$ cat config.mk
export PLATFORM = asap7
export DESIGN_NAME = trap_sequencer_flat
export DESIGN_NICKNAME = d
export VERILOG_FILES = /design/src/rtl/trap_sequencer_pkg.sv /design/src/rtl/trap_sequencer_if.sv /design/src/rtl/trap_vector_calc.sv /design/src/rtl/trap_sequencer.sv /design/src/flat_wrapper.sv
export SDC_FILE = /design/constraint.sdc
export NUM_CORES = 1
export LEC_CHECK = 0
export BUFFER_PORTS_ARGS = -buffer_cell BUFx2_ASAP7_75t_R
export CORE_UTILIZATION = 30
export CORNER = TC
export DETAILED_ROUTE_END_ITERATION = 12
export PLACE_DENSITY = 0.61
export SYNTH_ARGS = -nofsm -noshare
export SYNTH_HDL_FRONTEND = slang
export SYNTH_SLANG_ARGS = --single-unit
$ cat constraint.sdc
# times in ps, capacitances in fF
create_clock -name i_clk -period 480 [get_ports i_clk]
set_clock_uncertainty 20 [all_clocks]
set_input_delay 48 -clock i_clk [delete_from_list [all_inputs] [get_ports i_clk]]
set_output_delay 48 -clock i_clk [all_outputs]
set_load 1 [all_outputs]
$ cat src/rtl/trap_sequencer_pkg.sv
// Shared encodings for the machine-mode trap sequencer: privilege levels,
// cause codes and the FSM state type.
package trap_sequencer_pkg;

  localparam logic [1:0] MMODE = 2'b11;
  localparam logic [1:0] UMODE = 2'b00;

  localparam logic [3:0] CAUSE_EXT_IRQ   = 4'd11;
  localparam logic [3:0] CAUSE_TIMER_IRQ = 4'd7;
  localparam logic [3:0] CAUSE_ILLEGAL   = 4'd2;

  typedef enum logic [1:0] {
    IDLE      = 2'd0,
    TRAP_SAVE = 2'd1,
    TRAP_JUMP = 2'd2,
    RET_JUMP  = 2'd3
  } state_e;

endpackage

$ cat src/rtl/trap_sequencer_if.sv
// Pipeline <-> trap sequencer signal bundle. The slave side is the sequencer,
// the master side is the execute stage / CSR file that drives it.
interface trap_sequencer_if #(
  parameter int XLEN = 32
);
  logic            i_instValid;
  logic [XLEN-1:0] i_pc;
  logic            i_exceptionFromInst;
  logic [3:0]      i_causeFromInst;
  logic            i_mret;
  logic            i_extIrq;
  logic            i_timerIrq;
  logic            i_meie;
  logic            i_mtie;
  logic [XLEN-1:0] i_mtvec;
  logic [XLEN-1:0] i_mepc;
  logic            i_csrMstatusWe;
  logic            i_csrMIE;
  logic            i_csrMPIE;
  logic [1:0]      i_csrMPP;

  logic            o_stall;
  logic            o_flush;
  logic            o_redirect;
  logic [XLEN-1:0] o_redirectPC;
  logic            o_mepcWe;
  logic            o_mcauseWe;
  logic [XLEN-1:0] o_mepcWdata;
  logic [XLEN-1:0] o_mcauseWdata;
  logic [1:0]      o_privMode;
  logic            o_mstatusMIE;
  logic            o_mstatusMPIE;
  logic [1:0]      o_mstatusMPP;

  modport slave (
    input  i_instValid, i_pc, i_exceptionFromInst, i_causeFromInst, i_mret,
           i_extIrq, i_timerIrq, i_meie, i_mtie, i_mtvec, i_mepc,
           i_csrMstatusWe, i_csrMIE, i_csrMPIE, i_csrMPP,
    output o_stall, o_flush, o_redirect, o_redirectPC, o_mepcWe, o_mcauseWe,
           o_mepcWdata, o_mcauseWdata, o_privMode, o_mstatusMIE,
           o_mstatusMPIE, o_mstatusMPP
  );

  modport master (
    output i_instValid, i_pc, i_exceptionFromInst, i_causeFromInst, i_mret,
           i_extIrq, i_timerIrq, i_meie, i_mtie, i_mtvec, i_mepc,
           i_csrMstatusWe, i_csrMIE, i_csrMPIE, i_csrMPP,
    input  o_stall, o_flush, o_redirect, o_redirectPC, o_mepcWe, o_mcauseWe,
           o_mepcWdata, o_mcauseWdata, o_privMode, o_mstatusMIE,
           o_mstatusMPIE, o_mstatusMPP
  );
endinterface

$ cat src/rtl/trap_vector_calc.sv
// Trap target PC from mtvec: direct mode, or vectored (base + 4*code) for
// interrupts only. Reserved modes 2 and 3 behave as direct.
module trap_vector_calc #(
  parameter int XLEN = 32
) (
  input  logic [XLEN-1:0] i_mtvec,
  input  logic            i_isIrq,
  input  logic [3:0]      i_code,
  output logic [XLEN-1:0] o_target
);

  logic [XLEN-1:0] base;
  logic [XLEN-1:0] offset;

  always_comb begin
    base   = i_mtvec & ~XLEN'(3);
    offset = XLEN'(i_code) << 2;
    if (i_isIrq && (i_mtvec[1:0] == 2'b01)) begin
      o_target = base + offset;
    end else begin
      o_target = base;
    end
  end

endmodule

$ cat src/rtl/trap_sequencer.sv
// Machine-mode trap entry / mret sequencer: arbitrates exceptions and
// interrupts, emits mepc/mcause writes, redirects fetch and updates mstatus.
module trap_sequencer
  import trap_sequencer_pkg::*;
#(
  parameter int         XLEN       = 32,
  parameter logic [1:0] RESET_PRIV = 2'b11
) (
  input  logic             i_clk,
  input  logic             i_rst_n,
  trap_sequencer_if.slave  bus
);

  // state     | meaning
  // IDLE      | watching execute stage for exceptions, irqs and mret
  // TRAP_SAVE | writing mepc/mcause, pipeline stalled and flushed
  // TRAP_JUMP | redirecting to trap vector, entering M-mode
  // RET_JUMP  | redirecting to mepc, restoring privilege from MPP

  state_e          state_q;
  logic            irq_q;
  logic [3:0]      code_q;
  logic [1:0]      priv_q;
  logic            mie_q;
  logic            mpie_q;
  logic [1:0]      mpp_q;

  logic            stall_q;
  logic            flush_q;
  logic            redirect_q;
  logic [XLEN-1:0] redirect_pc_q;
  logic            mepc_we_q;
  logic            mcause_we_q;
  logic [XLEN-1:0] mepc_wdata_q;
  logic [XLEN-1:0] mcause_wdata_q;

  logic            irq_ok;
  logic            take_trap_d;
  logic            take_mret_d;
  logic            trap_irq_d;
  logic [3:0]      trap_code_d;
  logic [XLEN-1:0] vec_pc;

  always_comb begin
    irq_ok      = mie_q | (priv_q != MMODE);
    take_trap_d = 1'b0;
    take_mret_d = 1'b0;
    trap_irq_d  = 1'b0;
    trap_code_d = 4'd0;
    if (bus.i_instValid) begin
      if (bus.i_exceptionFromInst) begin
        take_trap_d = 1'b1;
        trap_code_d = bus.i_causeFromInst;
      end else if (bus.i_mret && (priv_q != MMODE)) begin
        take_trap_d = 1'b1;
        trap_code_d = CAUSE_ILLEGAL;
      end else if (bus.i_extIrq && bus.i_meie && irq_ok) begin
        take_trap_d = 1'b1;
        trap_irq_d  = 1'b1;
        trap_code_d = CAUSE_EXT_IRQ;
      end else if (bus.i_timerIrq && bus.i_mtie && irq_ok) begin
        take_trap_d = 1'b1;
        trap_irq_d  = 1'b1;
        trap_code_d = CAUSE_TIMER_IRQ;
      end else if (bus.i_mret) begin
        take_mret_d = 1'b1;
      end
    end
  end

  trap_vector_calc #(.XLEN(XLEN)) u_vec (
    .i_mtvec  (bus.i_mtvec),
    .i_isIrq  (irq_q),
    .i_code   (code_q),
    .o_target (vec_pc)
  );

  always_ff @(posedge i_clk or negedge i_rst_n) begin
    if (!i_rst_n) begin
      state_q        <= IDLE;
      irq_q          <= 1'b0;
      code_q         <= 4'd0;
      priv_q         <= RESET_PRIV;
      mie_q          <= 1'b0;
      mpie_q         <= 1'b0;
      mpp_q          <= UMODE;
      stall_q        <= 1'b0;
      flush_q        <= 1'b0;
      redirect_q     <= 1'b0;
      redirect_pc_q  <= '0;
      mepc_we_q      <= 1'b0;
      mcause_we_q    <= 1'b0;
      mepc_wdata_q   <= '0;
      mcause_wdata_q <= '0;
    end else begin
      // Every pulse and its data default low; only the active state raises them.
      stall_q        <= 1'b0;
      flush_q        <= 1'b0;
      redirect_q     <= 1'b0;
      redirect_pc_q  <= '0;
      mepc_we_q      <= 1'b0;
      mcause_we_q    <= 1'b0;
      mepc_wdata_q   <= '0;
      mcause_wdata_q <= '0;
      case (state_q)
        IDLE: begin
          if (take_trap_d) begin
            state_q        <= TRAP_SAVE;
            irq_q          <= trap_irq_d;
            code_q         <= trap_code_d;
            mepc_we_q      <= 1'b1;
            mepc_wdata_q   <= bus.i_pc & ~XLEN'(3);
            mcause_we_q    <= 1'b1;
            mcause_wdata_q <= {trap_irq_d, {(XLEN-5){1'b0}}, trap_code_d};
            stall_q        <= 1'b1;
            flush_q        <= 1'b1;
          end else if (take_mret_d) begin
            state_q       <= RET_JUMP;
            redirect_q    <= 1'b1;
            redirect_pc_q <= bus.i_mepc & ~XLEN'(3);
            flush_q       <= 1'b1;
          end else if (bus.i_csrMstatusWe) begin
            mie_q  <= bus.i_csrMIE;
            mpie_q <= bus.i_csrMPIE;
            mpp_q  <= bus.i_csrMPP;
          end
        end
        TRAP_SAVE: begin
          state_q       <= TRAP_JUMP;
          redirect_q    <= 1'b1;
          redirect_pc_q <= vec_pc;
          flush_q       <= 1'b1;
        end
        TRAP_JUMP: begin
          state_q <= IDLE;
          mpie_q  <= mie_q;
          mie_q   <= 1'b0;
          mpp_q   <= priv_q;
          priv_q  <= MMODE;
        end
        RET_JUMP: begin
          state_q <= IDLE;
          mie_q   <= mpie_q;
          mpie_q  <= 1'b1;
          priv_q  <= mpp_q;
          mpp_q   <= UMODE;
        end
      endcase
    end
  end

  assign bus.o_stall       = stall_q;
  assign bus.o_flush       = flush_q;
  assign bus.o_redirect    = redirect_q;
  assign bus.o_redirectPC  = redirect_pc_q;
  assign bus.o_mepcWe      = mepc_we_q;
  assign bus.o_mcauseWe    = mcause_we_q;
  assign bus.o_mepcWdata   = mepc_wdata_q;
  assign bus.o_mcauseWdata = mcause_wdata_q;
  assign bus.o_privMode    = priv_q;
  assign bus.o_mstatusMIE  = mie_q;
  assign bus.o_mstatusMPIE = mpie_q;
  assign bus.o_mstatusMPP  = mpp_q;

endmodule

$ cat src/flat_wrapper.sv
// flat-port wrapper written by rule: the top's interface ports become plain ports
module trap_sequencer_flat import trap_sequencer_pkg::*;
#(
  parameter int         XLEN       = 32,
  parameter logic [1:0] RESET_PRIV = 2'b11
)
  (i_clk, i_rst_n, bus_i_instValid, bus_i_pc, bus_i_exceptionFromInst, bus_i_causeFromInst, bus_i_mret, bus_i_extIrq, bus_i_timerIrq, bus_i_meie, bus_i_mtie, bus_i_mtvec, bus_i_mepc, bus_i_csrMstatusWe, bus_i_csrMIE, bus_i_csrMPIE, bus_i_csrMPP, bus_o_stall, bus_o_flush, bus_o_redirect, bus_o_redirectPC, bus_o_mepcWe, bus_o_mcauseWe, bus_o_mepcWdata, bus_o_mcauseWdata, bus_o_privMode, bus_o_mstatusMIE, bus_o_mstatusMPIE, bus_o_mstatusMPP);
  trap_sequencer_if #(.XLEN(XLEN)) bus_i ();
  input  logic i_clk;
  input  logic i_rst_n;
  input wire logic [$bits(bus_i.i_instValid)-1:0] bus_i_instValid;
  input wire logic [$bits(bus_i.i_pc)-1:0] bus_i_pc;
  input wire logic [$bits(bus_i.i_exceptionFromInst)-1:0] bus_i_exceptionFromInst;
  input wire logic [$bits(bus_i.i_causeFromInst)-1:0] bus_i_causeFromInst;
  input wire logic [$bits(bus_i.i_mret)-1:0] bus_i_mret;
  input wire logic [$bits(bus_i.i_extIrq)-1:0] bus_i_extIrq;
  input wire logic [$bits(bus_i.i_timerIrq)-1:0] bus_i_timerIrq;
  input wire logic [$bits(bus_i.i_meie)-1:0] bus_i_meie;
  input wire logic [$bits(bus_i.i_mtie)-1:0] bus_i_mtie;
  input wire logic [$bits(bus_i.i_mtvec)-1:0] bus_i_mtvec;
  input wire logic [$bits(bus_i.i_mepc)-1:0] bus_i_mepc;
  input wire logic [$bits(bus_i.i_csrMstatusWe)-1:0] bus_i_csrMstatusWe;
  input wire logic [$bits(bus_i.i_csrMIE)-1:0] bus_i_csrMIE;
  input wire logic [$bits(bus_i.i_csrMPIE)-1:0] bus_i_csrMPIE;
  input wire logic [$bits(bus_i.i_csrMPP)-1:0] bus_i_csrMPP;
  output wire logic [$bits(bus_i.o_stall)-1:0] bus_o_stall;
  output wire logic [$bits(bus_i.o_flush)-1:0] bus_o_flush;
  output wire logic [$bits(bus_i.o_redirect)-1:0] bus_o_redirect;
  output wire logic [$bits(bus_i.o_redirectPC)-1:0] bus_o_redirectPC;
  output wire logic [$bits(bus_i.o_mepcWe)-1:0] bus_o_mepcWe;
  output wire logic [$bits(bus_i.o_mcauseWe)-1:0] bus_o_mcauseWe;
  output wire logic [$bits(bus_i.o_mepcWdata)-1:0] bus_o_mepcWdata;
  output wire logic [$bits(bus_i.o_mcauseWdata)-1:0] bus_o_mcauseWdata;
  output wire logic [$bits(bus_i.o_privMode)-1:0] bus_o_privMode;
  output wire logic [$bits(bus_i.o_mstatusMIE)-1:0] bus_o_mstatusMIE;
  output wire logic [$bits(bus_i.o_mstatusMPIE)-1:0] bus_o_mstatusMPIE;
  output wire logic [$bits(bus_i.o_mstatusMPP)-1:0] bus_o_mstatusMPP;
  assign bus_i.i_instValid = bus_i_instValid;
  assign bus_i.i_pc = bus_i_pc;
  assign bus_i.i_exceptionFromInst = bus_i_exceptionFromInst;
  assign bus_i.i_causeFromInst = bus_i_causeFromInst;
  assign bus_i.i_mret = bus_i_mret;
  assign bus_i.i_extIrq = bus_i_extIrq;
  assign bus_i.i_timerIrq = bus_i_timerIrq;
  assign bus_i.i_meie = bus_i_meie;
  assign bus_i.i_mtie = bus_i_mtie;
  assign bus_i.i_mtvec = bus_i_mtvec;
  assign bus_i.i_mepc = bus_i_mepc;
  assign bus_i.i_csrMstatusWe = bus_i_csrMstatusWe;
  assign bus_i.i_csrMIE = bus_i_csrMIE;
  assign bus_i.i_csrMPIE = bus_i_csrMPIE;
  assign bus_i.i_csrMPP = bus_i_csrMPP;
  assign bus_o_stall = bus_i.o_stall;
  assign bus_o_flush = bus_i.o_flush;
  assign bus_o_redirect = bus_i.o_redirect;
  assign bus_o_redirectPC = bus_i.o_redirectPC;
  assign bus_o_mepcWe = bus_i.o_mepcWe;
  assign bus_o_mcauseWe = bus_i.o_mcauseWe;
  assign bus_o_mepcWdata = bus_i.o_mepcWdata;
  assign bus_o_mcauseWdata = bus_i.o_mcauseWdata;
  assign bus_o_privMode = bus_i.o_privMode;
  assign bus_o_mstatusMIE = bus_i.o_mstatusMIE;
  assign bus_o_mstatusMPIE = bus_i.o_mstatusMPIE;
  assign bus_o_mstatusMPP = bus_i.o_mstatusMPP;
  trap_sequencer #(.XLEN(XLEN), .RESET_PRIV(RESET_PRIV)) u_core (.i_clk(i_clk), .i_rst_n(i_rst_n), .bus(bus_i));
endmodule
; ---- Word-level counts from Yosys, hierarchy flattened
; Index checks and enable logic that the tools add are counted.
[totals]
register_bits = 112
elab_cells = 86
[op_classes]
n_addsub = 1
n_eq_ne = 9
n_mux = 50
bitwise = 1
reduce_logical = 12
[op_table]
columns = operator, count
row1 = 32-bit two-way mux, 7
row2 = 32-bit case mux with 2 select lines, 1
row3 = 32-bit by 6-bit adder with 32-bit output, 1
row4 = 1-bit two-way mux, 25
row5 = 4-bit two-way mux, 4
row6 = 2-bit case mux with 3 select lines, 2
row7 = 2-bit two-way mux, 5
row8 = "2-bit inequality test, second input constant", 4
row9 = 1-bit logical AND, 6
row10 = 1-bit case mux with 3 select lines, 2
row11 = "2-bit by 1-bit equality test with 1-bit output, second input constant", 2
row12 = "2-bit equality test, second input constant", 2
row13 = 1-bit case mux with 2 select lines, 2
row14 = 2-bit case mux with 2 select lines, 1
row15 = 4-bit AND reduction, 1
row16 = 3-bit two-way mux, 1
row17 = "3-bit by 1-bit inequality test with 1-bit output, second input constant", 1
row18 = 3-bit nonzero test, 1
row19 = 2-bit logical NOT, 1
row20 = 2-bit AND reduction, 1
row21 = 2-bit nonzero test, 1
row22 = 2-bit OR reduction, 1
row23 = 1-bit OR, 1

; ---- Depth between registers and ports, before layout
; Gate-level depths: netlist of run 1.
[logic_depth]
depth_word = 11
ltp_mapped = 9

; ---- Hierarchy
; From an unflattened synthesis of run 1, not the netlist that was laid out.
[hier_totals]
hier_cells = 450
area_unflattened_um2 = 65.464
[by_module_without_submodules]
columns = module, n_inst, cells_each, area_per_inst_um2, seq_area_each_um2
row1 = trap_sequencer, 1, 343, 52.488, 31.464
row2 = trap_vector_calc, 1, 107, 12.976, 0.000

; ---- Worst setup path before layout of run 1
; Ideal clock, no wire load.
[synth_timing]
path_type = reg-to-reg
from = register u_core.code_q[0]
to = register u_core.redirect_pc_q[24] (netlist: u_core.bus.o_redirectPC[24])
setup_time_ps = 21.7
arrival_time_ps = 302.9
path_slack_ps = 135.4
path_stages_with_launch = 10
path_buffers = 1
period_less_slack_ps = 344.6
path_cell_list = DFFASRHQNx1 > INVx1 > AND2x2 > FAx1 > MAJx2 > AOI211x1 > BUFx3 > AND5x1 > XOR2x1 > AO32x1
[synth_between]
elab_chain_len = 3
[synth_lines]
columns = element, line
row1 = from (decl), trap_sequencer.sv:22  ; logic [3:0] code_q;
row2 = from (signal assigned), trap_sequencer.sv:110  ; code_q <= trap_code_d;
row3 = 32-bit by 6-bit adder with 32-bit output, trap_vector_calc.sv:19  ; o_target = base + offset;
row4 = 32-bit two-way mux, trap_vector_calc.sv:18  ; if (i_isIrq && (i_mtvec[1:0] == 2'b01)) begin
row5 = 32-bit case mux with 2 select lines, trap_sequencer.sv:105  ; case (state_q)
row6 = to (signal assigned), trap_sequencer.sv:120  ; redirect_pc_q <= bus.i_mepc & ~XLEN'(3);
row7 = to (signal assigned), trap_sequencer.sv:131  ; redirect_pc_q <= vec_pc;
row8 = to (decl), trap_sequencer.sv:31  ; logic [XLEN-1:0] redirect_pc_q;
; Every way passes these cells.
; A chain may end at the register's enable or synchronous reset.

; ---- Worst setup path after layout of run 1
[layout_timing]
from = register u_core.code_q[0]
to = register u_core.redirect_pc_q[18] (netlist: u_core.bus.o_redirectPC[18])
; The elaborated chain is that of the path after synthesis.

==> results of run 1 <==
==> layout make-up <==
cell class | count | area (um^2)
inverters | 101 | 4.49
flip-flops and latches | 81 | 30.7
multi-input cells | 238 | 25.6
well taps | 108 | 3.15
clock inverters | 7 | 1.18
tie cells | 112 | 4.90
fillers | 1143 | 120
repair buffers | 314 | 23.1
clock buffers | 9 | 0.919
==> how the worst max path moves through the flow <==
stage | startpoint | endpoint | slack, ps | cells past startpoint
3_5_place_dp | u_core.code_q[0] | u_core.bus.o_redirectPC[18] | 81 | 8
2_1_floorplan | u_core.code_q[0] | u_core.bus.o_redirectPC[24] | 135 | 9
3_3_place_gp | u_core.code_q[0] | u_core.bus.o_redirectPC[18] | 80 | 8
4_1_cts | u_core.code_q[0] | u_core.bus.o_redirectPC[18] | 61 | 9
5_1_grt | u_core.code_q[0] | u_core.bus.o_redirectPC[18] | 48 | 9
6_report | u_core.code_q[0] | u_core.bus.o_redirectPC[18] | 58 | 9
==> flip-flops by register name, indices dropped and copies added, names as in the netlist <==
signal                    flops
u_core.bus.o_mstatusMPIE      1
u_core.bus.o_mcauseWdata      5
u_core.state_q                2
u_core.bus.o_mcauseWe         1
u_core.bus.o_redirectPC      30
u_core.code_q                 4
u_core.bus.o_mstatusMPP       2
u_core.bus.o_privMode         2
u_core.bus.o_flush            1
u_core.bus.o_mstatusMIE       1
u_core.bus.o_redirect         1
u_core.bus.o_mepcWdata       30
u_core.irq_q                  1
==> routing by layer <==
metal / global-route usage / wire length [um]
M7: 0 / 0
M6: 0 / 0
M5: 0.0350 / 115
M4: 0.0266 / 172
M3: 0.151 / 824
M2: 0.159 / 624
==> synth_stat cells (2+ instances only) <==
cell,number,share of area
BUFx2_ASAP7_75t_R,48,0.054
AO221x1_ASAP7_75t_R,6,0.013
AND4x1_ASAP7_75t_R,9,0.014
INVx1_ASAP7_75t_R,96,0.064
NAND2x1_ASAP7_75t_R,17,0.023
AND3x1_ASAP7_75t_R,18,0.024
OR3x2_ASAP7_75t_R,5,0.0078
OR2x2_ASAP7_75t_R,6,0.0081
AND5x1_ASAP7_75t_R,10,0.018
AO32x1_ASAP7_75t_R,25,0.045
AOI211x1_ASAP7_75t_R,2,0.0054
OA211x2_ASAP7_75t_R,5,0.0089
XNOR2x2_ASAP7_75t_R,4,0.0098
XOR2x2_ASAP7_75t_R,6,0.015
AOI21x1_ASAP7_75t_R,10,0.018
XOR2x1_ASAP7_75t_R,7,0.019
MAJx2_ASAP7_75t_R,2,0.0040
OA21x2_ASAP7_75t_R,6,0.0094
OR3x1_ASAP7_75t_R,18,0.024
BUFx6f_ASAP7_75t_R,3,0.0067
AND2x2_ASAP7_75t_R,45,0.060
INVx2_ASAP7_75t_R,5,0.0045
OAI21x1_ASAP7_75t_R,2,0.0036
AND2x4_ASAP7_75t_R,2,0.0045
NOR2x1_ASAP7_75t_R,8,0.011
AO21x1_ASAP7_75t_R,12,0.016
DFFASRHQNx1_ASAP7_75t_R,81,0.47
BUFx3_ASAP7_75t_R,3,0.0040
AND4x2_ASAP7_75t_R,6,0.011
==> through the flow <==
step                hold slack, ps  power, uW
floorplan                     1.33        481
global placement              36.1        573
detailed placement            37.0        575
CTS                           1.15        723
global route                 0.199        747
finish                       0.692        715
==> logic make-up (layout without fill, tap and decap cells) <==
family | Yosys count | count (layout) | synth area share
buf+inv | 156 | 431 | 0.135
simple gates | 147 | 147 | 0.214
flops | 81 | 81 | 0.471
compound gates | 71 | 71 | 0.128
xor+xnor | 17 | 17 | 0.0434
fa+ha+maj | 3 | 3 | 0.00716
other cells | 2 | 112 | 0.00134
==> where the power goes <==
group          leakage [uW]  switching [uW]  internal (uW)
clock               0.00203            83.7           43.8
sequential           0.0125            24.9            231
combinational        0.0524             168            164
==> worst max-delay path: cells and delay by family, from the launching register on <==
kind / cells / cell delay [ps]
adders and majority gates: 2 / 68
buffers and inverters: 2 / 40
DFF: 1 / 59
xor gates and xnor gates: 1 / 25
and+or+nand+nor: 2 / 95
AOI/OAI and AO/OA: 2 / 96
==> repair_timing <==
item	4_1_cts	5_1_grt
setup endpoints to repair	0	0
hold buffers	123	1
endpoints found under the hold margin	93	1
setup buffers	0	0
==> run summary, run 1 <==
The run finished with clean final reports. The least setup slack across all paths after layout is 57.7 ps, and the relative max-transition margin is 0.449. The final weighted congestion in routability-driven placement came out at 0.540. After clock tree synthesis, the clock-pin slew on the worst setup and hold paths is 29 ps. Among all flip-flop cells after synthesis, the most frequent one is DFFASRHQNx1_ASAP7_75t_R.

TritonCTS built the clock tree. Measured along the y axis, the die boundary spans 16.7 um. The floorplan step defined a die boundary enclosing 280 um^2.

Relative to the synthesized area, the layout overhead comes to 44.2%. The library cells used most frequently in the layout, excluding fill and tap cells, are BUFx2_ASAP7_75t_R, INVx1_ASAP7_75t_R, DFFASRHQNx1_ASAP7_75t_R, TIEHIx1_ASAP7_75t_R, AND2x2_ASAP7_75t_R. The finished layout holds 970 standard cells, fillers aside. The smallest clock period supported by the final layout is computed as 422 ps. The wire length of the first global-routing pass was 2720 um; the clock latency reported for the late side of the worst-skew pair was 67 ps. The final period utilization is 0.880. The initialized floorplan defines 54 standard-cell rows. The worst path arrival time came out at 453 ps. The overall routing resource usage is 0.0755, and the async set or reset register ratio after synthesis is 1.00. The run gives 81 as the CTS sink count. Of all nets on the critical path, the largest fanout is 13. During placement, the flow inserted port buffers numbering 185.

Using the TritonRoute via totals, the vias-per-cell ratio works out to 5.84. The post-layout instance area is 94.0 um^2. The number of nets still failing antenna checks after routing came out at 0.

The capturing element type of the critical path was a register. Destination of the worst register-to-register timing path: u_core.bus.o_redirectPC[18]. The run gives 9 as the number of clock buffers inserted by TritonCTS. For the violation count after the first detailed-routing iteration, the log shows 79. Leaving out fill and tap cells, the most frequent cell in the layout is BUFx2_ASAP7_75t_R. The logs give 65.2 um^2 for the post-synthesis instance area and 5662 for the total vias in the final route. The pre-CTS setup slack is 80.6 ps. The signal on the critical path passes through INVx1 > AND2x2 > FAx1 > MAJx2 > AOI211x1 > AND4x2 > XOR2x1 > AO32x1 > BUFx2. Entering global routing, the biggest net connects 48 pins.

Overall routed net length: 1740 um. The core area is 214 um^2, and the number of buffers between clock root and the deepest sink is 2. The logs give 0 ps for the summed negative setup slack over all endpoints and 830 for the placed cell count.

Derived from the worst setup path, the maximum achievable clock frequency is 2.37 GHz. The number of warnings printed during yosys synthesis was 1; the worst ir drop on vdd was 1.86 mV. The die is 16.7 um wide. The power density normalized to cell area is 7610 nW/um^2, and the post-synthesis cell type count is 39.

Share of layout cells above drive strength 1: 0.495. Setup repair after global routing left no endpoint under its margin. Number of cells on the worst reg-to-reg path: 9.

The number of setup violations in the final report was 0. The leakage power figure is 0.0670 uW. The tools report the I/O pin total as 221.

The logs give 5605 for the via count of the first global-routing pass and 1310 um for the post-DP HPWL. The critical path is of the reg -> reg type. In the final design database the tool counted 972 nets. The sequential share of the synthesized area is 0.471, and the detailed-router iteration count before antenna repair is 4. Dividing the detail-routed wire length by the instance count gives 1.79 um. The number of cells produced by synthesis was 477; the number of max-slew violations in the final report was 0.

The worst register-to-register path begins at u_core.code_q[0]. Across the run, the number of max-cap violations was 0. Required time at the endpoint of the critical path: 511 ps. The post-cts sizing count was 0; the number of H-tree levels was 3. After detailed routing, the number of remaining DRC violations is 0.

The utilization after layout was 0.439. STA classifies the critical path startpoint as a register. Effective utilization at floorplan: 0.304. In this run, synthesis produced a sequential element count of 81. The path class of the tightest hold or removal check is in -> async. At the pin with the least slew margin, the transition time is 176 ps. Summing all placed instances gives a cell area of 82.9 um^2. The largest stage delay on the critical path was 72 ps.

The tree is rooted in a BUFx4_ASAP7_75t_R. 0 antenna diodes ended up in the layout. The average cell area after synthesis was 0.137 um^2; the total congestion overflow was 0. The critical path's slowest cell was AOI211x1_ASAP7_75t_R. For the reg2reg setup slack, the log shows 58 ps.

The number of hold-slack violations in the final timing report came out at 0.
Note: power is estimated with default switching activity, not from simulation.
==> inputs of run 2 (changes only) <==
--- a/config.mk
+++ b/config.mk
@@ -8,6 +8,7 @@
 export BUFFER_PORTS_ARGS = -buffer_cell BUFx2_ASAP7_75t_R
 export CORE_UTILIZATION = 30
 export CORNER = TC
+export CTS_BUF_LIST = BUFx8_ASAP7_75t_R BUFx16f_ASAP7_75t_R
 export DETAILED_ROUTE_END_ITERATION = 12
 export PLACE_DENSITY = 0.61
 export SYNTH_ARGS = -nofsm -noshare
==> run summary, run 2 (synthesized netlist as in run 1, its figures left out) <==
The share of total power consumed by net switching was 0.374 (was 0.386). The summed negative setup slack over all endpoints is 0 ps (unchanged). For the leakage power figure, the log shows 0.0630 uW (was 0.0670 uW). The logs give 221 (unchanged) for the I/O pin total and 0.433 (was 0.464) for the combinational group share of total power. For the number of buffers between clock root and the deepest sink, the log shows 2 (unchanged). The post-synthesis to final-layout area growth is 37.5% (was 44.2%), and the total vias in the final route is 5290 (was 5662).

The clock transition at the registers of the reported paths was 20 ps (was 29 ps); the final net count was 903 (was 972). The type of the worst setup path was reg -> reg (unchanged). Setup repair after global routing left no endpoint under its margin.

The detailed-route wire length per cell works out to 1.87 um (was 1.79 um). Via density per instance: 5.87 (was 5.84). Leading cell types in the layout, fill and taps excluded: BUFx2_ASAP7_75t_R, INVx1_ASAP7_75t_R, DFFASRHQNx1_ASAP7_75t_R, TIEHIx1_ASAP7_75t_R, AND2x2_ASAP7_75t_R (unchanged). For the total congestion overflow, the log shows 0 (unchanged).

The type of the worst min-delay path is in -> reg (was in -> async). Number of buffers and inverters on the critical path: 1 (was 2). The pin slew with the least headroom to its limit came out at 174 ps (was 176 ps). The tools report the internal power contribution as 460 uW (was 439 uW). Minimum clock period: 402 ps (was 422 ps). Critical path's slowest cell: AOI211x1_ASAP7_75t_R (unchanged).

The wire length of the first global-routing pass was 2620 um (was 2720 um); the number of clock buffers inserted by TritonCTS was 9 (unchanged). The logic depth of the worst path, buffers included is 8 (was 9). For the peak clock frequency supported by timing, the log shows 2.49 GHz (was 2.37 GHz). The flow ran to the end, and the final reports show no timing, DRC or antenna violations. The final weighted congestion in routability-driven placement was 0.540 (unchanged); the reported max-cap violation count was 0 (unchanged). The worst-path maximum fanout is 13 (unchanged), and the number of hold-slack violations in the final timing report is 0 (unchanged).

The number of cells on the worst reg-to-reg path was 8 (was 9); the proportion of power drawn by flip-flops and latches was 0.350 (was 0.358). The placed cell count is 830 (unchanged), and the number of cell rows is 54 (unchanged). The leading cell type in the layout, fill and taps excluded was BUFx2_ASAP7_75t_R (unchanged). The largest stage delay on the critical path came out at 71 ps (was 72 ps).

The power density normalized to cell area came out at 8190 nW/um^2 (was 7610 nW/um^2). The number of setup violations in the final report was 0 (unchanged); the horizontal die dimension was 16.7 um (unchanged). The share of layout cells above drive strength 1 was 0.451 (was 0.495). The switching power is 274 uW (was 276 uW), and the number of H-tree levels is 3 (unchanged). The run gives 0 (unchanged) as the number of max-slew violations in the final report. For the overall power, the log shows 734 uW (was 715 uW). The violation count after the first detailed-routing iteration is 76 (was 79), and the detailed-router iteration count before antenna repair is 3 (was 4). The worst hold path passes through 3 cells.

The tools report the post-cts sizing count as 0 (unchanged). The post-CTS setup buffer count came out at 0 (unchanged). The overall die height was 16.7 um (unchanged); the utilization after layout was 0.419 (was 0.439).

Cell family with the largest share of critical-path delay: compound AO/OA/AOI/OAI gates (unchanged). For the overall routing resource usage, the log shows 0.0729 (was 0.0755). The tools report the clock share of power as 0.218 (was 0.178). For the count of placed standard cells in the final layout, fillers left out, the log shows 901 (was 970). The number of diodes is 0 (unchanged). The final period utilization came out at 0.838 (was 0.880).

The run gives 48 (unchanged) as the largest net degree at the start of global routing. The capturing element type of the critical path was a register (unchanged). Smallest hold slack: 6.18 ps (was 0.692 ps). TritonCTS built the clock tree.

The relative max-transition margin is 0.456 (was 0.449). The number of port buffers works out to 185 (unchanged). The worst ir drop on vdd was 1.95 mV (was 1.86 mV). The post-DP HPWL was 1310 um (unchanged); the effective utilization at floorplan was 0.304 (unchanged). For the clock latency reported for the late side of the worst-skew pair, the log shows 55 ps (was 67 ps).

Clock tree root driver cell: BUFx8_ASAP7_75t_R (was BUFx4_ASAP7_75t_R). The overall routed net length is 1690 um (was 1740 um), and the CTS sink count is 81 (unchanged). The category of the worst setup path launch point was a register (unchanged). The run gives 498 ps (was 511 ps) as the required time at the endpoint of the critical path. The run gives 421 ps (was 453 ps) as the worst path arrival time. Number of nets still failing antenna checks after routing: 0 (unchanged). Cell breakdown of the critical path: INVx1 > AND2x2 > FAx1 > MAJx2 > AOI211x1 > AND4x2 > XOR2x1 > AO32x1 (was INVx1 > AND2x2 > FAx1 > MAJx2 > AOI211x1 > AND4x2 > XOR2x1 > AO32x1 > BUFx2).

The core area is 214 um^2 (unchanged). The run gives 0 (unchanged) as the number of DRC violations after detailed routing. The via count of the first global-routing pass is 5269 (was 5605), and the die outline area is 280 um^2 (unchanged).

The tools report the hold buffer count at CTS as 54 (was 123).
==> run 2: cell types whose count changed in the layout (fill, tap and decap cells not counted) <==
cell               previous run  this run
BUFx4_ASAP7_75t_R             9         0
BUFx2_ASAP7_75t_R           309       240
BUFx8_ASAP7_75t_R             0         9
==> run 2: layout make-up <==
| class | instances | area (um^2) |
|---|---|---|
| Clock buffer | 9 | 1.57 |
| Clock inverter | 7 | 1.18 |
| Fill cell | 1156 | 124 |
| Inverter | 101 | 4.49 |
| Multi-Input combinational cell | 238 | 25.6 |
| Sequential cell | 81 | 30.7 |
| Tap cell | 108 | 3.15 |
| Tie cell | 112 | 4.90 |
| Timing Repair Buffer | 245 | 18.1 |
==> run 2: power by group through the flow <==
stage,sequential [uW],combinational [uW],clock (uW)
final,257,318,160
after detailed placement,262,313,0
after CTS,257,321,164
after floorplan,256,225,0
after global placement,261,311,0
after global routing,260,338,169
==> run 2: path summary, 6_finish.rpt <==
path                                     startpoint                           to  slack, ps
max                                u_core.code_q[0]  u_core.bus.o_redirectPC[18]         78
min                                  bus_i_mepc[16]  u_core.bus.o_redirectPC[16]          6
max reg2reg                        u_core.code_q[0]  u_core.bus.o_redirectPC[18]         78
min reg2reg                u_core.bus.o_mstatusMPIE     u_core.bus.o_mstatusMPIE         36
max in group asynchronous                   i_rst_n   u_core.bus.o_mepcWdata[31]        307
min in group asynchronous                   i_rst_n   u_core.bus.o_redirectPC[6]         13
==> run 2: stage by stage <==
step / worst slack (ps) / instance area, um^2
after floorplan: 135 / 70.0
after global placement: 79.9 / 82.9
after detailed placement: 80.6 / 82.9
after CTS: 79.0 / 89.6
after global routing: 65.9 / 89.7
final: 77.8 / 89.7
==> run 2: metal layers <==
metal / global-route usage / wire length [um]
M7: 0 / 0
M6: 0 / 0
M5: 0.0308 / 112
M4: 0.0292 / 172
M3: 0.142 / 785
M2: 0.157 / 618
==> run 2: worst reg2reg max path, delay by kind of cell (launching register included) <==
kind / cells / stage delay (ps)
fa+ha+maj: 2 / 69
compound gates: 2 / 96
flops: 1 / 56
simple gates: 2 / 98
xor+xnor: 1 / 25
buf+inv: 1 / 21
==> inputs of run 3 (changes only) <==
--- a/config.mk
+++ b/config.mk
@@ -10,7 +10,7 @@
 export CORNER = TC
 export CTS_BUF_LIST = BUFx8_ASAP7_75t_R BUFx16f_ASAP7_75t_R
 export DETAILED_ROUTE_END_ITERATION = 12
-export PLACE_DENSITY = 0.61
+export PLACE_DENSITY = 0.63
 export SYNTH_ARGS = -nofsm -noshare
 export SYNTH_HDL_FRONTEND = slang
 export SYNTH_SLANG_ARGS = --single-unit
==> constraint.sdc (replaced) <==
# times in ps, capacitances in fF
create_clock -name i_clk -period 370 [get_ports i_clk]
set_clock_uncertainty 20 [all_clocks]
set_input_delay 37 -clock i_clk [delete_from_list [all_inputs] [get_ports i_clk]]
set_output_delay 37 -clock i_clk [all_outputs]
set_load 1 [all_outputs]
==> run summary, run 3 (synthesized netlist as in run 1, its figures left out) <==
Sum of routed wire segments on M2: 644 um (was 618 um). The utilization after layout was 0.442 (was 0.419); the relative max-transition margin was 0.694 (was 0.456). The I/O pin total is 221 (unchanged), and the core area is 214 um^2 (unchanged). Power density normalized to cell area: 10300 nW/um^2 (was 8190 nW/um^2).

The tools report the die outline area as 280 um^2 (unchanged). Pin slew with the least headroom to its limit: 97.8 ps (was 174 ps). The type of the worst setup path is reg -> reg (unchanged). The number of max-slew violations in the final report was 0 (unchanged); the number of port buffers was 185 (unchanged). The minimum clock period was 356 ps (was 402 ps). Setup repair after global routing left no endpoint under its margin. The clock tree root driver cell was BUFx8_ASAP7_75t_R (unchanged). The via density per instance is 5.88 (was 5.87), and the CTS sink count is 81 (unchanged). For the number of buffers between clock root and the deepest sink, the log shows 2 (unchanged). The leading cell type in the layout, fill and taps excluded is BUFx2_ASAP7_75t_R (unchanged). The tools report the count of placed standard cells in the final layout, fillers left out as 968 (was 901). The detailed-route wire length per cell came out at 1.87 um (about the same).

Violation count after the first detailed-routing iteration: 131 (was 76). The run gives 5692 (was 5290) as the total vias in the final route. The wire length on M3 came out at 850 um (was 785 um). The peak clock frequency supported by timing was 2.81 GHz (was 2.49 GHz). The number of hold-slack violations in the final timing report was 0 (unchanged).

The share of layout cells above drive strength 1 works out to 0.495 (was 0.451). The run gives 970 (was 903) as the final net count. Overall routing resource usage: 0.0784 (was 0.0729).

The number of diodes is 0 (unchanged), and the horizontal die dimension is 16.7 um (unchanged). The leakage power figure was 0.0683 uW (was 0.0630 uW); the worst path arrival time was 374 ps (was 421 ps). The via count of the first global-routing pass was 5617 (was 5269); the number of cells on the worst reg-to-reg path was 10 (was 8). The number of H-tree levels was 3 (unchanged). The number of cell rows was 54 (unchanged).

The flow ran to the end, and the final reports show no timing, DRC or antenna violations. The overall power came out at 977 uW (was 734 uW). The logs give 388 ps (was 498 ps) for the required time at the endpoint of the critical path and 0 (unchanged) for the reported max-cap violation count.

The summed negative setup slack over all endpoints came out at 0 ps (unchanged). TritonCTS built the clock tree. The detailed-router iteration count before antenna repair is 4 (was 3), and the placed cell count is 835 (was 830). The number of DRC violations after detailed routing came out at 0 (unchanged). Worst-path maximum fanout: 13 (unchanged).

The wire length of the first global-routing pass is 2780 um (was 2620 um), and the post-DP HPWL is 1330 um (was 1310 um). The run gives 0.539 (was 0.540) as the final weighted congestion in routability-driven placement. The number of instances on the worst hold path is 4 (was 3).

The number of setup violations in the final report was 0 (unchanged). Leading cell types in the layout, fill and taps excluded: BUFx2_ASAP7_75t_R, INVx1_ASAP7_75t_R, DFFASRHQNx1_ASAP7_75t_R, TIEHIx1_ASAP7_75t_R, AND2x2_ASAP7_75t_R (unchanged). The category of the worst setup path launch point was a register (unchanged). The effective utilization at floorplan is 0.304 (unchanged), and the number of nets still failing antenna checks after routing is 0 (unchanged). The final period utilization is 0.963 (was 0.838). The post-synthesis to final-layout area growth came out at 45.3% (was 37.5%).

The overall routed net length was 1810 um (was 1690 um). The capturing element type of the critical path is a register (unchanged). The clock transition at the registers of the reported paths was 18 ps (was 20 ps).

The run gives 40 (was 48) as the largest net degree at the start of global routing. The worst ir drop on vdd was 2.47 mV (was 1.95 mV); the clock latency reported for the late side of the worst-skew pair was 55 ps (about the same). The logs give 0 (unchanged) for the total congestion overflow and 9 (unchanged) for the number of clock buffers inserted by TritonCTS. Type of the worst min-delay path: in -> reg (unchanged).

The tools report the M4 wirelength from detailed routing as 183 um (was 172 um). The overall die height works out to 16.7 um (unchanged).
==> run 3: critical path, stage by stage (launching register included) <==
cell                     delay (ps)
DFFASRHQNx1_ASAP7_75t_R          61
INVx2_ASAP7_75t_R                16
AND2x2_ASAP7_75t_R               23
FAx1_ASAP7_75t_R                 25
MAJx2_ASAP7_75t_R                40
AOI211x1_ASAP7_75t_R             15
BUFx5_ASAP7_75t_R                33
AND4x1_ASAP7_75t_R               38
XOR2x1_ASAP7_75t_R               22
AO32x1_ASAP7_75t_R               24
BUFx2_ASAP7_75t_R                19
==> run 3: path summary, 6_finish.rpt <==
path                                               end  slack, ps                      from
setup / recovery           u_core.bus.o_redirectPC[16]         14          u_core.code_q[0]
hold / removal                u_core.bus.o_mstatusMPIE          4             bus_i_csrMPIE
setup reg to reg           u_core.bus.o_redirectPC[16]         14          u_core.code_q[0]
hold reg to reg               u_core.bus.o_mstatusMPIE         37  u_core.bus.o_mstatusMPIE
max in group asynchronous             u_core.code_q[0]        249                   i_rst_n
min in group asynchronous     u_core.bus.o_privMode[1]          7                   i_rst_n
==> run 3: area by class of cell <==
type                            instances  area [um^2]
Clock buffer                           10         1.75
Clock inverter                          6         1.02
Fill cell                            1130          119
Inverter                              101         4.51
Multi-Input combinational cell        238         25.6
Sequential cell                        81         30.7
Tap cell                              108         3.15
Tie cell                              112         4.90
Timing Repair Buffer                  312         23.1
==> run 3: stage by stage <==
step	instance area [um^2]	hold slack (ps)	worst slack [ps]
detailed placement	83.4	37.7	16.7
global placement	83.4	36.0	17.6
global route	94.7	0.0735	2.25
CTS	94.7	1.39	8.70
finish	94.7	3.62	13.8
floorplan	70.0	-9.67	25.4
==> run 3: power breakdown <==
group	leakage (uW)	switching, uW	total (uW)	internal (uW)
combinational	0.0527	222	436	214
clock	0.00312	106	208	102
sequential	0.0125	31.1	332	301
==> run 3: per-layer routing <==
layer / GRT usage / part of all wire / up-vias
M7: 0 / 0 / -
M6: 0 / 0 / 0
M5: 0.0389 / 0.074 / 0
M4: 0.0280 / 0.10 / 142
M3: 0.156 / 0.47 / 409
M2: 0.163 / 0.36 / 2982
M1: - / - / 2159
==> run 3: repair_timing <==
item / CTS / global route
setup buffers: 0 / 0
endpoints found under the setup margin: 0 / 1
resized for setup: 0 / 2
hold buffers: 117 / 0
hold endpoints to repair: 75 / 0
